## src/rtl/fsm_key_provisioner.sv

```systemverilog
// Serial key loader: shifts a key in over a valid/ready bit stream, checks length and even parity,
// commits passing keys to key_out and locks out after MAX_FAIL consecutive failures. Option: KEYPROV_ZEROIZE_EN.
module fsm_key_provisioner #(
    parameter int KEY_W        = 8,
    parameter int MAX_FAIL     = 3,
    parameter int LOAD_TIMEOUT = 64
) (
    input  logic             clk,
    input  logic             rst,
`ifdef KEYPROV_ZEROIZE_EN
    input  logic             zeroize,
`endif
    input  logic             kin_valid,
    output logic             kin_ready,
    input  logic             kin_bit,
    input  logic             kin_last,
    output logic [KEY_W-1:0] key_out,
    output logic             key_valid,
    output logic             locked_out,
    output logic             busy,
    output logic [3:0]       fail_cnt,
    output logic [2:0]       dbg_state
);

    localparam int CNT_W = $clog2(KEY_W + 3);
    localparam int TMO_W = $clog2(LOAD_TIMEOUT + 1);

    typedef enum logic [2:0] {
        ST_IDLE    = 3'd0,
        ST_SHIFT   = 3'd1,
        ST_CHECK   = 3'd2,
        ST_APPLY   = 3'd3,
        ST_LOCKOUT = 3'd4
    } state_t;

    // Handshake: a beat transfers on a rising edge where kin_valid && kin_ready;
    // kin_bit/kin_last are only looked at on such beats, and kin_ready depends only on state.

    state_t             r_state;
    state_t             w_state_next;
    logic [KEY_W-1:0]   r_shadow;
    logic               r_parity;
    logic [CNT_W-1:0]   r_cnt;
    logic [TMO_W-1:0]   r_tmo_cnt;
    logic               r_tmo_err;
    logic [KEY_W-1:0]   r_key_out;
    logic               r_key_valid;
    logic               r_locked;
    logic [3:0]         r_fail_cnt;

    logic               w_ready;
    logic               w_beat;
    logic               w_zero;
    logic [CNT_W-1:0]   w_cnt_inc;
    logic [TMO_W-1:0]   w_tmo_inc;
    logic [KEY_W-1:0]   w_shifted;
    logic               w_pass;
    logic [3:0]         w_fail_inc;
    logic               w_len_over;
    logic               w_tmo_hit;

`ifdef KEYPROV_ZEROIZE_EN
    assign w_zero = zeroize && (r_state != ST_LOCKOUT);
`else
    assign w_zero = 1'b0;
`endif

    assign w_ready    = (r_state == ST_IDLE) || (r_state == ST_SHIFT);
    assign w_beat     = kin_valid && w_ready;
    assign w_cnt_inc  = r_cnt + CNT_W'(1);
    assign w_tmo_inc  = r_tmo_cnt + TMO_W'(1);
    assign w_shifted  = (r_shadow << 1) | KEY_W'(kin_bit);
    assign w_len_over = (w_cnt_inc == CNT_W'(KEY_W + 2));
    assign w_tmo_hit  = (w_tmo_inc == TMO_W'(LOAD_TIMEOUT));
    assign w_pass     = (r_cnt == CNT_W'(KEY_W + 1)) && !r_tmo_err && !(^r_shadow ^ r_parity);
    assign w_fail_inc = (r_fail_cnt < 4'(MAX_FAIL)) ? r_fail_cnt + 4'd1 : r_fail_cnt;

    always_ff @(posedge clk) begin
        if (rst) r_state <= ST_IDLE;
        else     r_state <= w_state_next;
    end

    always_comb begin
        w_state_next = r_state;
        case (r_state)
            ST_IDLE: begin
                if (w_beat) w_state_next = kin_last ? ST_CHECK : ST_SHIFT;
            end
            ST_SHIFT: begin
                if (w_beat) begin
                    if (kin_last || w_len_over) w_state_next = ST_CHECK;
                end else if (w_tmo_hit) begin
                    w_state_next = ST_CHECK;
                end
            end
            ST_CHECK: begin
                if (w_pass)                           w_state_next = ST_APPLY;
                else if (w_fail_inc == 4'(MAX_FAIL))  w_state_next = ST_LOCKOUT;
                else                                  w_state_next = ST_IDLE;
            end
            ST_APPLY:   w_state_next = ST_IDLE;
            ST_LOCKOUT: w_state_next = ST_LOCKOUT;
            default:    w_state_next = ST_IDLE;
        endcase
        if (w_zero) w_state_next = ST_IDLE;
    end

    always_ff @(posedge clk) begin
        if (rst) begin
            r_shadow    <= '0;
            r_parity    <= 1'b0;
            r_cnt       <= '0;
            r_tmo_cnt   <= '0;
            r_tmo_err   <= 1'b0;
            r_key_out   <= '0;
            r_key_valid <= 1'b0;
            r_locked    <= 1'b0;
            r_fail_cnt  <= 4'd0;
        end else if (w_zero) begin
            // fail_cnt deliberately survives zeroize so it cannot be used to dodge lockout
            r_shadow    <= '0;
            r_parity    <= 1'b0;
            r_cnt       <= '0;
            r_tmo_cnt   <= '0;
            r_tmo_err   <= 1'b0;
            r_key_out   <= '0;
            r_key_valid <= 1'b0;
        end else begin
            case (r_state)
                ST_IDLE: begin
                    r_tmo_cnt <= '0;
                    r_tmo_err <= 1'b0;
                    if (w_beat) begin
                        r_shadow <= KEY_W'(kin_bit);
                        r_parity <= 1'b0;
                        r_cnt    <= CNT_W'(1);
                    end
                end
                ST_SHIFT: begin
                    if (w_beat) begin
                        r_cnt     <= w_cnt_inc;
                        r_tmo_cnt <= '0;
                        if (w_cnt_inc <= CNT_W'(KEY_W))          r_shadow <= w_shifted;
                        else if (w_cnt_inc == CNT_W'(KEY_W + 1)) r_parity <= kin_bit;
                    end else begin
                        r_tmo_cnt <= w_tmo_inc;
                        if (w_tmo_hit) r_tmo_err <= 1'b1;
                    end
                end
                ST_CHECK: begin
                    r_cnt <= '0;
                    if (!w_pass) begin
                        r_fail_cnt <= w_fail_inc;
                        if (w_fail_inc == 4'(MAX_FAIL)) begin
                            r_key_out   <= '0;
                            r_key_valid <= 1'b0;
                            r_locked    <= 1'b1;
                        end
                    end
                end
                ST_APPLY: begin
                    r_key_out   <= r_shadow;
                    r_key_valid <= 1'b1;
                    r_fail_cnt  <= 4'd0;
                end
                ST_LOCKOUT: begin
                    r_key_out   <= '0;
                    r_key_valid <= 1'b0;
                    r_locked    <= 1'b1;
                end
                default: ;
            endcase
        end
    end

    assign kin_ready  = w_ready;
    assign key_out    = r_key_out;
    assign key_valid  = r_key_valid;
    assign locked_out = r_locked;
    assign busy       = (r_state == ST_SHIFT) || (r_state == ST_CHECK);
    assign fail_cnt   = r_fail_cnt;
    assign dbg_state  = r_state;

endmodule
```

## config.mk

```make
export PLATFORM = asap7
export DESIGN_NAME = fsm_key_provisioner
export DESIGN_NICKNAME = d
export VERILOG_FILES = /design/src/rtl/fsm_key_provisioner.sv
export SDC_FILE = /design/constraint.sdc
export NUM_CORES = 1
export LEC_CHECK = 0
export BUFFER_PORTS_ARGS = -buffer_cell BUFx3_ASAP7_75t_R
export CAP_MARGIN = 20
export CORE_ASPECT_RATIO = 0.5
export CORE_MARGIN = 1.5
export CORE_UTILIZATION = 37
export CORNER = WC
export CTS_BUF_LIST = BUFx8_ASAP7_75t_R
export DETAILED_ROUTE_END_ITERATION = 10
export SLEW_MARGIN = 20
export SYNTH_ARGS = -nofsm -noshare
export SYNTH_HDL_FRONTEND = slang
export SYNTH_SLANG_ARGS = --single-unit
```

## constraint.sdc

```tcl
# times in ps, capacitances in fF
create_clock -name clk -period 410 [get_ports clk]
set_input_delay 82 -clock clk [delete_from_list [all_inputs] [get_ports clk]]
set_output_delay 82 -clock clk [all_outputs]
set_load 0.5 [all_outputs]
```

==> results.txt, run 1 <==
- Via Count: 2208
- VDD sags by at most 2.69 mV.
- By startpoint and endpoint, the worst setup path is classified as reg -> out.
- Detailed placement finished with a half-perimeter wire length of 448 um.
* F_max: 2.37 GHz
- Synthesis produced a netlist with a net count of 240.
- The core region is 79.1 um2.
* Leading cell type in the layout, fill and taps excluded: DFFHQNx1_ASAP7_75t_R
- Total of max-cap violations: 0
* Global routing usage summed across all routing layers: 5.15%
- Counting every sink on the clock net gives 38.
- Summing all flip-flop and latch instances after layout gives 11.1 um2.
- Final estimated routing congestion in global placement: 0.532
* Violated checks: setup timing
- Starting Density: 38.1%
* Net switching power: 0.0691 mW
- At the worst endpoint, the required time is 328 ps.
* First-pass GRT wire length: 954 um
* Number of distinct library cells after synthesis: 29
* Top-level port count: 24
* Root buffer cell: BUFx8_ASAP7_75t_R
- DRC viols: 0
* Portion of total power attributed to combinational logic: 28.9%
- Global-route track usage on M2: 11.2%
- The count of cells in the finished layout, fillers not included, comes to 337.
- Routing usage on M4: 1.72%
- The H-tree was split into 2 levels.
- Antenna diode count: 0
- Portion of synthesized cell area occupied by the leading cell type: 36.8%
* Remaining antenna violation count after routing: 0
* Total of endpoints with negative setup slack in the final report: 3
* M3 Track Usage GR: 10.4%
- Share of layout cells above drive strength 1: 43.0%
- Cts bufs inserted: 5
* Number of input and output port buffers inserted: 23
* Area growth, synth to finish: 21.6%
- The first TritonRoute pass finished after 2 iterations.
- The top cell types in the final layout, fill and taps aside, are DFFHQNx1_ASAP7_75t_R (38), BUFx2_ASAP7_75t_R (32), INVx1_ASAP7_75t_R (27).
* Post-synthesis instance area: 30.1 um2
- The max-slew violation total from the final report came to 0.
* Type of the most critical hold path: in -> reg
* Starting DRT DRC Count: 50
- The layout has 424 filler cells.
- In this run, the clock network consumes 29.8% of the power.
- The internal power of the cells totals 0.170 mW.
* Switching share of power: 28.8%
- Die Span X: 15.8 um
* Number of cells after detailed placement: 319
- Category of the worst setup path launch point: register
- Counting flops and latches in the post-synthesis netlist gives 38.
- Mapped Avg Cell Area: 0.128 um2
- Synth warn: 1
- The floorplan has 23 rows.
* Via count of the first global-routing pass: 2047
* Nature of the critical path endpoint: output port
* Largest net degree at the start of global routing: 18
* Post-synthesis sequential area ratio: 36.8%
- The finished cells cover 36.6 um2.
- Period Utilization, post-route: 103%
* Area occupied by multi-input gates: 16.7 um2
- Of all nets on the critical path, the largest fanout is 5.
- TritonCTS built the clock tree.
- Sequential cells burn 41.3% of the power.
- Clock skew on the completed layout was measured at 3.58 ps.
- The floorplan step defined a die boundary enclosing 148 um2.
- Power density of the placed cells: 6540 mW/mm2
- Via density: 6.55
* Chip Height: 9.38 um
- Slack of the critical path: -11.9 ps
- The largest total area in the synthesized netlist belongs to DFFHQNx1_ASAP7_75t_R.
- Tightest slew margin relative to the limit: 57.2%
- Clock latency on the worst-skew pair, taken at its later pin, is 68 ps.
* Register clock-pin slew on the reported worst setup and hold paths: 24 ps
* Number of hold violations in the final report: 0
* Top cells by area, synth: DFFHQNx1_ASAP7_75t_R (37%), OA21x2_ASAP7_75t_R (7.8%), OR3x1_ASAP7_75t_R (6.7%)
- Arrival time reported for the critical path endpoint: 340 ps
* Wire length reported by the detailed router: 598 um
- Clock period minus final worst setup slack: 422 ps
- After global routing, the most crowded layer is M2.
- Drt wl/cell: 1.77 um
- The placed instances occupy a cell area of 34.5 um2.
- Global route overflow: 0
- At the pin with the least slew margin, the transition time is 137 ps.
- In this run the static leakage power is 506 nW.
- Synthesis produced 235 cells.
- The clock passes through at most 2 buffers.
- Unrepaired setup endpoints after global routing: yes
- For this run, the post-layout net count is 295.
- Outcome: finished, violations left
## Yosys cell counts, drive strengths merged
cell type / n
DFFHQN: 38
INV: 30
OA21: 23
OR3: 23
NOR2: 19
AO21: 13
BUF: 13
NAND2: 13
AND3: 9
AOI21: 9
AOI211: 7
XNOR2: 6
OAI21: 5
OR2: 5
OR4: 5
AND2: 4
AO32: 4
OA211: 4
AND4: 3
XOR2: 2
## critical path, cell delays in order (launching register included)
cell	delay (ps)
DFFHQNx1_ASAP7_75t_R	94
BUFx3_ASAP7_75t_R	42
NAND2x2_ASAP7_75t_R	24
INVx5_ASAP7_75t_R	14
AND2x4_ASAP7_75t_R	33
OR2x2_ASAP7_75t_R	37
BUFx3_ASAP7_75t_R	27
## cell families (layout without fill, tap and decap cells)
logic type / after synthesis / after routing / share of synthesized area (%)
AO/OA/AOI/OAI: 65 / 65 / 24.2
buffers and inverters: 43 / 98 / 8.27
AND/OR/NAND/NOR: 81 / 82 / 26.3
flip-flops: 38 / 38 / 36.8
XOR/XNOR: 8 / 8 / 4.50
## metal layers
layer | wire length, um | share of wire [%]
M7 | 0 | 0
M2 | 249 | 42
M4 | 30 | 5.0
M3 | 297 | 50
M6 | 0 | 0
M5 | 21 | 3.5
## state kept, by name (all words and copies together), names as in the netlist, 3 cells and up
signal     count
key_out        8
r_shadow       8
r_tmo_cnt      7
fail_cnt       4
r_cnt          4
dbg_state      3
## path summary, 6_finish.rpt
| check | from | endpoint | slack (ps) | cells after the start |
|---|---|---|---|---|
| worst max-delay path | dbg_state[2] | busy | -12 | 6 |
| worst max register to register | dbg_state[2] | dbg_state[2] | -0.4 | 10 |
| worst min register to register | key_valid | key_valid | 80 | 1 |
| worst min-delay path | rst | fail_cnt[1] | 60 | 2 |
## area by class of cell
| cell class | count | share of cell area [%] |
|---|---|---|
| clock buffers | 6 | 2.87 |
| clock inverters | 2 | 0.398 |
| inverters | 30 | 3.82 |
| multi-input cells | 155 | 45.6 |
| flip-flops and latches | 38 | 30.2 |
| well taps | 46 | 3.66 |
| repair buffers | 60 | 13.4 |
## power groups by stage
stage,clock (mW),sequential (mW),combinational (mW)
after floorplan,0,0.102,0.0473
after global placement,0,0.102,0.0647
after detailed placement,0,0.102,0.0652
after CTS,0.0726,0.0990,0.0682
after global routing,0.0760,0.0993,0.0726
final,0.0714,0.0990,0.0692
## stage by stage
step | setup WS, ps | utilization, % | TNS [ps] | power, mW | hold slack (ps)
detailed placement | 6.79 | 43.6 | 0 | 0.167 | 82.6
CTS | -9.61 | 45.8 | -12.5 | 0.240 | 58.8
finish | -11.9 | 46.3 | -14.0 | 0.240 | 60.5
floorplan | 1.18 | - | 0 | 0.150 | 76.9
global placement | 11.5 | 43.6 | 0 | 0.167 | 82.1
global route | -19.2 | 46.3 | -54.5 | 0.248 | 59.1
## timing repair
action	CTS	global route
gates resized for setup	0	2
setup buffers	6	3
hold buffers	0	0
pin swaps	3	6
cloned	0	1
endpoints found under the setup margin	1	19
hold endpoints to repair	0	0
Power figures use the tool's default switching activity.
==> run 2, diff against run 1 <==
--- a/config.mk
+++ b/config.mk
@@ -5,6 +5,7 @@
 export SDC_FILE = /design/constraint.sdc
 export NUM_CORES = 1
 export LEC_CHECK = 0
+export ABC_AREA = 1
 export BUFFER_PORTS_ARGS = -buffer_cell BUFx3_ASAP7_75t_R
 export CAP_MARGIN = 20
 export CORE_ASPECT_RATIO = 0.5
==> results.txt, run 2 <==
- Number of hold violations in the final report: 0 (unchanged)
* Arrival time reported for the critical path endpoint: 314 ps (-26 ps)
- Chip Height: 9.53 um (+1.6%)
- The share of the synthesized area in the top cell type came to 35.1% (-1.6 points).
* Number of input and output port buffers inserted: 23 (unchanged)
- Skew-Pair Late Insertion Delay: 68 ps (about the same)
- Maximum fanout count along the critical path: 5 (unchanged)
- Period Utilization, post-route: 96.6% (-6.3 points)
- Share of layout cells above drive strength 1: 30.3% (-13 points)
- Nature of the critical path endpoint: output port
* Total core area: 80.8 um2 (+2.1%)
- Dominant register cell in the synthesized netlist: DFFHQNx1_ASAP7_75t_R
* Total of endpoints with negative setup slack in the final report: 0 (-3)
- Setup tns final: 0 ps (+14.0 ps)
- Type of the most critical hold path: in -> reg
- Origin of the worst min-delay path: kin_bit
- The largest individual stage delay along the critical path comes from the cell DFFHQNx1_ASAP7_75t_R.
- Largest delay contributor family on the critical path: flip-flops
- From synthesis to final layout, the design area changed by 12.6%.
* Wire length reported by the detailed router: 550 um (-8.0%)
- Mapped Avg Cell Area: 0.121 um2 (-5.8%)
- Number of distinct library cells after synthesis: 29 (unchanged)
- The share of total power in sequential cells was 37.9% (-3.4 points).
- Tracing the worst setup path back leads to its startpoint at dbg_state[2].
* Clock net sink count: 38 (unchanged)
- Number of buffers added to fix hold violations after cts: 0 (unchanged)
* Hpwl dp: 431 um (-3.7%)
* Depth of the most critical reg-to-reg path: 8 (-2)
- Die Span X: 16.1 um (+1.9%)
* Worst hold path depth: 3 (+1)
- Switching share of power: 32.6% (+3.7 points)
- Kind of critical path: reg -> out
- The total power density per cell area is 7910 mW/mm2 (+21%).
- Ranked by instance count, the synthesized netlist is headed by INVx1_ASAP7_75t_R (43), DFFHQNx1_ASAP7_75t_R (38), AO21x1_ASAP7_75t_R (24).
- Final-layout fill cell count: 417 (-1.7%)
- Number of synthesized register bits: 38 (unchanged)
- Register clock-pin slew on the reported worst setup and hold paths: 24 ps (about the same)
* Post-synthesis sequential area ratio: 35.1% (-1.6 points)
* Clock network power share: 25.1% (-4.7 points)
- The final critical path time including I/O delays and setup was 396 ps (-25.7 ps).
- Final estimated routing congestion in global placement: 0.532 (about the same)
* Worst-Margin Slew: 163 ps (+25.6 ps)
* Min-Delay Endpoint: r_parity
- The initial core utilization was 39.0% (+0.94 points).
- Area occupied by multi-input gates: 16.2 um2 (-3.0%)
- The total overflow reported by the global router was 0 (unchanged).
* F_max: 2.52 GHz (+6.5%)
- Crit Reg-Reg Startpoint: r_shadow[3]
* Leading cell type in the layout, fill and taps excluded: INVx1_ASAP7_75t_R
- Post-synthesis instance area: 31.5 um2 (+4.6%)
- Count leader, synth: INVx1_ASAP7_75t_R
- Via Count: 2095 (-5.1%)
* Total of max-cap violations: 0 (unchanged)
* Post-synthesis cell type with the largest combined area: DFFHQNx1_ASAP7_75t_R
- The total number of yosys warnings is 1 (unchanged).
- The maximum buffer depth of the clock tree came to 2 (unchanged).
* Net switching power: 0.0915 mW (+32%)
* Antenna diode count: 0 (unchanged)
* Category of the worst setup path launch point: register
* Net count after synthesis: 266 (+11%)
- The detailed-router iteration count before antenna repair came to 6 (+4).
- Root buffer cell: BUFx8_ASAP7_75t_R
- Number of levels the H-tree was split into: 2 (unchanged)
* Starting DRT DRC Count: 55 (+10%)
- The maximum clock skew at final layout came to 3.54 ps (-0.0440 ps).
- TritonCTS built the clock tree.
- Drt wl/cell: 1.65 um (-6.9%)
* Final design utilization: 43.9% (-2.4 points)
- The pin count of the biggest net entering global routing is 18 (unchanged).
- The reg2reg setup slack is 17 ps (+17 ps).
- The via density per instance came to 6.29 (-4.0%).
- The count of nets after finishing is 291 (-1.4%).
- The number of rows in the core area is 23 (unchanged).
* Outcome: complete, no violations
- The critical path buffer and inverter count was 2 (-1).
* Most used cells in the layout excluding fill and tap cells: INVx1_ASAP7_75t_R (42), DFFHQNx1_ASAP7_75t_R (38), AO21x1_ASAP7_75t_R (23), BUFx3_ASAP7_75t_R (23), NAND2x1_ASAP7_75t_R (22)
- Post-Syn Instances: 261 (+11%)
* Cell breakdown of the critical path: AND3x4, INVx2, NAND2x1, BUFx3
- Reg2reg end: key_out[1]
- Yosys attributes the largest share of cell area to DFFHQNx1_ASAP7_75t_R (35%), AOI21x1_ASAP7_75t_R (7.8%), AO21x1_ASAP7_75t_R (6.7%).
- The relative max-transition margin came to 49.2% (-8.0 points).
- The data required time of the worst path was 328 ps (about the same).
* Global routing usage summed across all routing layers: 4.68% (-0.47 points)
* Cts bufs inserted: 5 (unchanged)
- Remaining antenna violation count after routing: 0 (unchanged)
- Max IR drop VDD: 2.80 mV (+3.8%)
- Cell internal power dissipation: 0.189 mW (+11%)
* Final Slew Violations: 0 (unchanged)
- The count of pins on the block boundary came to 24 (unchanged).
- Portion of total power attributed to combinational logic: 37.0% (+8.1 points)
- The area enclosed by the die boundary was 153 um2 (+3.4%).
- The register area is 11.1 um2 (unchanged).
- The wire length of the first global-routing pass was 924 um (-3.1%).
- The leakage power total came to 455 nW (-10%).
- The number of global-route vias before repair came to 2064 (+0.83%).
- Fraction of registers with async set/reset: 0% (unchanged)
- DRC viols: 0 (unchanged)
* Slowest stage delay, CP: 107 ps (+13 ps)
-- run 2: area by class of cell --
type                    count  share of cell area, %
clock buffers               6                   2.96
clock inverters             2                  0.411
inverters                  50                   6.57
multi-input cells         152                   45.7
flip-flops and latches     38                   31.2
well taps                  46                   3.78
repair buffers             39                   9.36
-- run 2: layer usage --
| metal | part of all wire [%] | GRT usage, % | wire length (um) |
|---|---|---|---|
| M2 | 42 | 10.1 | 232 |
| M5 | 4.0 | 1.78 | 22 |
| M6 | 0 | 0 | 0 |
| M4 | 6.5 | 1.69 | 36 |
| M7 | 0 | 0 | 0 |
| M3 | 47 | 9.15 | 258 |
-- run 2: cell families after synthesis --
group / Yosys count / share of synthesized area, %
AOI/OAI and AO/OA: 83 / 28.5
xor gates and xnor gates: 10 / 5.18
buffers and inverters: 71 / 13.9
DFF: 38 / 35.1
and+or+nand+nor: 59 / 17.3
-- run 2: power by group through the flow --
stage / combinational [mW] / clock (mW) / sequential [mW]
floorplan: 0.0906 / 0 / 0.109
global placement: 0.0989 / 0 / 0.110
detailed placement: 0.0996 / 0 / 0.110
CTS: 0.103 / 0.0723 / 0.106
global route: 0.110 / 0.0750 / 0.107
finish: 0.104 / 0.0706 / 0.106
-- run 2: what timing repair did --
action	CTS	global route
setup buffers	5	1
resized for setup	1	4
pin swaps	0	1
gates cloned	0	0
endpoints found under the setup margin	1	3
-- run 2: worst reg2reg max path, stage delays in order (launching register included) --
cell                  delay (ps)
DFFHQNx1_ASAP7_75t_R          88
XOR2x2_ASAP7_75t_R            63
XNOR2x2_ASAP7_75t_R           60
NOR2x1_ASAP7_75t_R            27
OAI21x1_ASAP7_75t_R           20
AOI21x1_ASAP7_75t_R           28
BUFx6f_ASAP7_75t_R            43
OAI21x1_ASAP7_75t_R           20
AOI21x1_ASAP7_75t_R           19
-- run 2: worst max path at each step --
| stage | to | slack [ps] | depth (start not counted) |
|---|---|---|---|
| after floorplan | key_valid | 30 | 8 |
| after global placement | fail_cnt[0] | 22 | 8 |
| after detailed placement | key_out[5] | 21 | 8 |
| after CTS | busy | 2 | 5 |
| after global routing | key_out[6] | -0.005 | 8 |
| final | busy | 14 | 4 |
-- run 2: through the flow --
step	worst slack [ps]	cell area, um2	power [mW]	hold WS [ps]	std cells
detailed placement	20.6	33.7	0.209	80.0	319
finish	13.8	35.5	0.281	66.8	333
global placement	21.8	33.7	0.209	78.7	319
global route	-0.00469	35.5	0.291	65.6	333
CTS	2.01	35.3	0.282	65.6	332
floorplan	30.1	31.5	0.200	75.6	261
==> run 3, diff against run 2 <==
--- a/config.mk
+++ b/config.mk
@@ -7,8 +7,7 @@
 export LEC_CHECK = 0
 export ABC_AREA = 1
 export BUFFER_PORTS_ARGS = -buffer_cell BUFx3_ASAP7_75t_R
-export CAP_MARGIN = 20
-export CORE_ASPECT_RATIO = 0.5
+export CORE_ASPECT_RATIO = 1.75
 export CORE_MARGIN = 1.5
 export CORE_UTILIZATION = 37
 export CORNER = WC
==> constraint.sdc (replaced) <==
# times in ps, capacitances in fF
create_clock -name clk -period 410 [get_ports clk]
set_input_delay 82 -clock clk [delete_from_list [all_inputs] [get_ports clk]]
set_output_delay 82 -clock clk [all_outputs]
set_load 2 [all_outputs]
==> results.txt, run 3 (synthesized netlist as in run 2, its figures left out) <==
* Via density: 5.66 (-10%)
* Wire length reported by the detailed router: 550 um (unchanged)
- Worst hold path depth: 3 (unchanged)
- The share of final-layout standard cells stronger than drive strength 1 came to 29.7% (-0.59 points).
- Worst-Margin Slew: 164 ps (+1.89 ps)
- Via Count: 2117 (+1.1%)
* Remaining antenna violation count after routing: 0 (unchanged)
* Depth of the most critical reg-to-reg path: 8 (unchanged)
- Total iterations of the first detailed-routing run: 2 (-4)
- First-pass GRT wire length: 874 um (-5.4%)
- Root buffer cell: BUFx8_ASAP7_75t_R
- Slowest stage delay, CP: 96 ps (-11 ps)
- The count of routing violations after the opening detailed-route iteration came to 39 (-29%).
- The width of the die was 9.98 um (-38%).
- The average detailed-routed wire length per instance was 1.47 um (-11%).
- The number of rows in the core area is 44 (+91%).
* Top-level port count: 24 (unchanged)
- Clock period minus final worst setup slack: 393 ps (-3.02 ps)
- Type of the most critical hold path: in -> reg
- Relative to the synthesized area, the layout overhead comes to 16.2%.
* Maximum fanout count along the critical path: 4 (-1)
- Worst clock skew: 3.48 ps (-0.0590 ps)
- The filler-free cell count of the finished design is 374 (+12%).
* Final #Nets: 291 (unchanged)
- The most critical setup path has its startpoint at dbg_state[2].
- Largest net degree at the start of global routing: 18 (unchanged)
* Category of the worst setup path launch point: register
- The final estimated routing congestion in global placement was 0.498 (-6.5%).
* Global routing usage summed across all routing layers: 4.51% (-0.16 points)
- Origin of the worst min-delay path: kin_bit
- The worst setup margin is 16.8 ps (+3.02 ps).
- The instance area at placement was 35.1 um2 (+4.2%).
- Nature of the critical path endpoint: output port
- The y dimension of the die is 15.2 um (+60%).
- F_max: 2.54 GHz (+0.77%)
- The area enclosed by the die boundary was 152 um2 (-0.78%).
- The post-route core utilization is 44.3% (+0.36 points).
- The max-slew violation total from the final report is 0 (unchanged).
- Unrepaired setup endpoints after global routing: no
* Cts bufs inserted: 5 (unchanged)
- Finished layout cell area: 36.7 um2 (+3.2%)
- The initial core utilization was 38.1% (-0.91 points).
- Setup slack at placement: 21.1 ps (+0.400 ps)
* Number of input and output port buffers inserted: 23 (unchanged)
* Number of cells after detailed placement: 364 (+14%)
- The top cell types in the final layout, fill and taps aside, are INVx1_ASAP7_75t_R (42), DFFHQNx1_ASAP7_75t_R (38), BUFx3_ASAP7_75t_R (25).
* Register clock-pin slew on the reported worst setup and hold paths: 22 ps (-2 ps)
- Tightest slew margin relative to the limit: 48.6% (-0.59 points)
- Number of levels the H-tree was split into: 2 (unchanged)
- Kind of critical path: reg -> out
- PnR Total Power: 0.276 mW (-1.9%)
- Antenna diode count: 0 (unchanged)
- The detailed-placement wirelength estimate is 432 um (+0.23%).
* Max IR drop VDD: 1.64 mV (-41%)
* Number of hold violations in the final report: 0 (unchanged)
- Cell breakdown of the critical path: BUFx6f, AND3x4, INVx2, NAND2x1, BUFx3
* Setup tns final: 0 ps (unchanged)
- The leakage power total was 455 nW (about the same).
- The share of the clock period used by the worst path after layout was 95.9% (-0.74 points).
- Clock tree from TritonCTS: done
- The startpoint identified for the worst register-to-register timing path is r_shadow[7].
- The total power density per cell area is 7520 mW/mm2 (-4.9%).
- The data required time of the worst path came to 328 ps (about the same).
* Clock net sink count: 38 (unchanged)
* DRC viols: 0 (unchanged)
- Total of endpoints with negative setup slack in the final report: 0 (unchanged)
* Total core area: 82.8 um2 (+2.4%)
- Leading cell type in the layout, fill and taps excluded: INVx1_ASAP7_75t_R
- Via count of the first global-routing pass: 1984 (-3.9%)
- Global route overflow: 0 (unchanged)
- The final-layout worst hold slack was 67.9 ps (+1.18 ps).
- The data arrival time of the worst path is 311 ps (-3 ps).
- The clock latency reported for the late side of the worst-skew pair is 68 ps (about the same).
- Outcome: complete, no violations
- On the critical path, the stage with the largest delay is an instance of DFFHQNx1_ASAP7_75t_R.
* Final-layout fill cell count: 456 (+9.4%)
- The reg2reg setup slack came to 23 ps (+6 ps).
- Total of max-cap violations: 0 (unchanged)
- Max clock buf depth: 2 (unchanged)
-- run 3: worst max-delay path: cells and delay by family (launching register included) --
| kind | cells | cell delay, ps |
|---|---|---|
| buffers and inverters | 3 | 87 |
| DFF | 1 | 96 |
| and+or+nand+nor | 2 | 60 |
-- run 3: metal layers --
metal	GRT usage, %	share of wire [%]	wire length (um)
M7	0	0	0
M6	0	0	0
M5	1.79	2.5	14
M4	1.50	5.1	28
M3	10.2	57	312
M2	8.17	35	195
-- run 3: cell type report --
type,count,area [um2],area share [%]
Clock buffer,5,0.875,2.39
Multi-Input combinational cell,152,16.3,44.5
Tap cell,88,2.57,7.00
Inverter,50,2.35,6.40
Sequential cell,38,11.1,30.2
Timing Repair Buffer,39,3.35,9.15
Clock inverter,2,0.117,0.318
-- run 3: worst paths after layout --
check                end
max                 busy
min             r_parity
max reg2reg  fail_cnt[0]
min reg2reg    key_valid
-- run 3: power by group --
group          internal [mW]  leakage [nW]  switching, mW  total, mW
sequential            0.0993          99.2        0.00661      0.106
clock                 0.0334          17.9         0.0291     0.0626
combinational         0.0497           338         0.0570      0.107
total                  0.182           455         0.0928      0.276
-- run 3: repair_timing --
action                                 in CTS  in global routing
resized for setup                           3                  3
setup buffers                               1                  2
setup endpoints to repair                   1                  1
endpoints found under the hold margin       0                  0
hold buffers                                0                  0
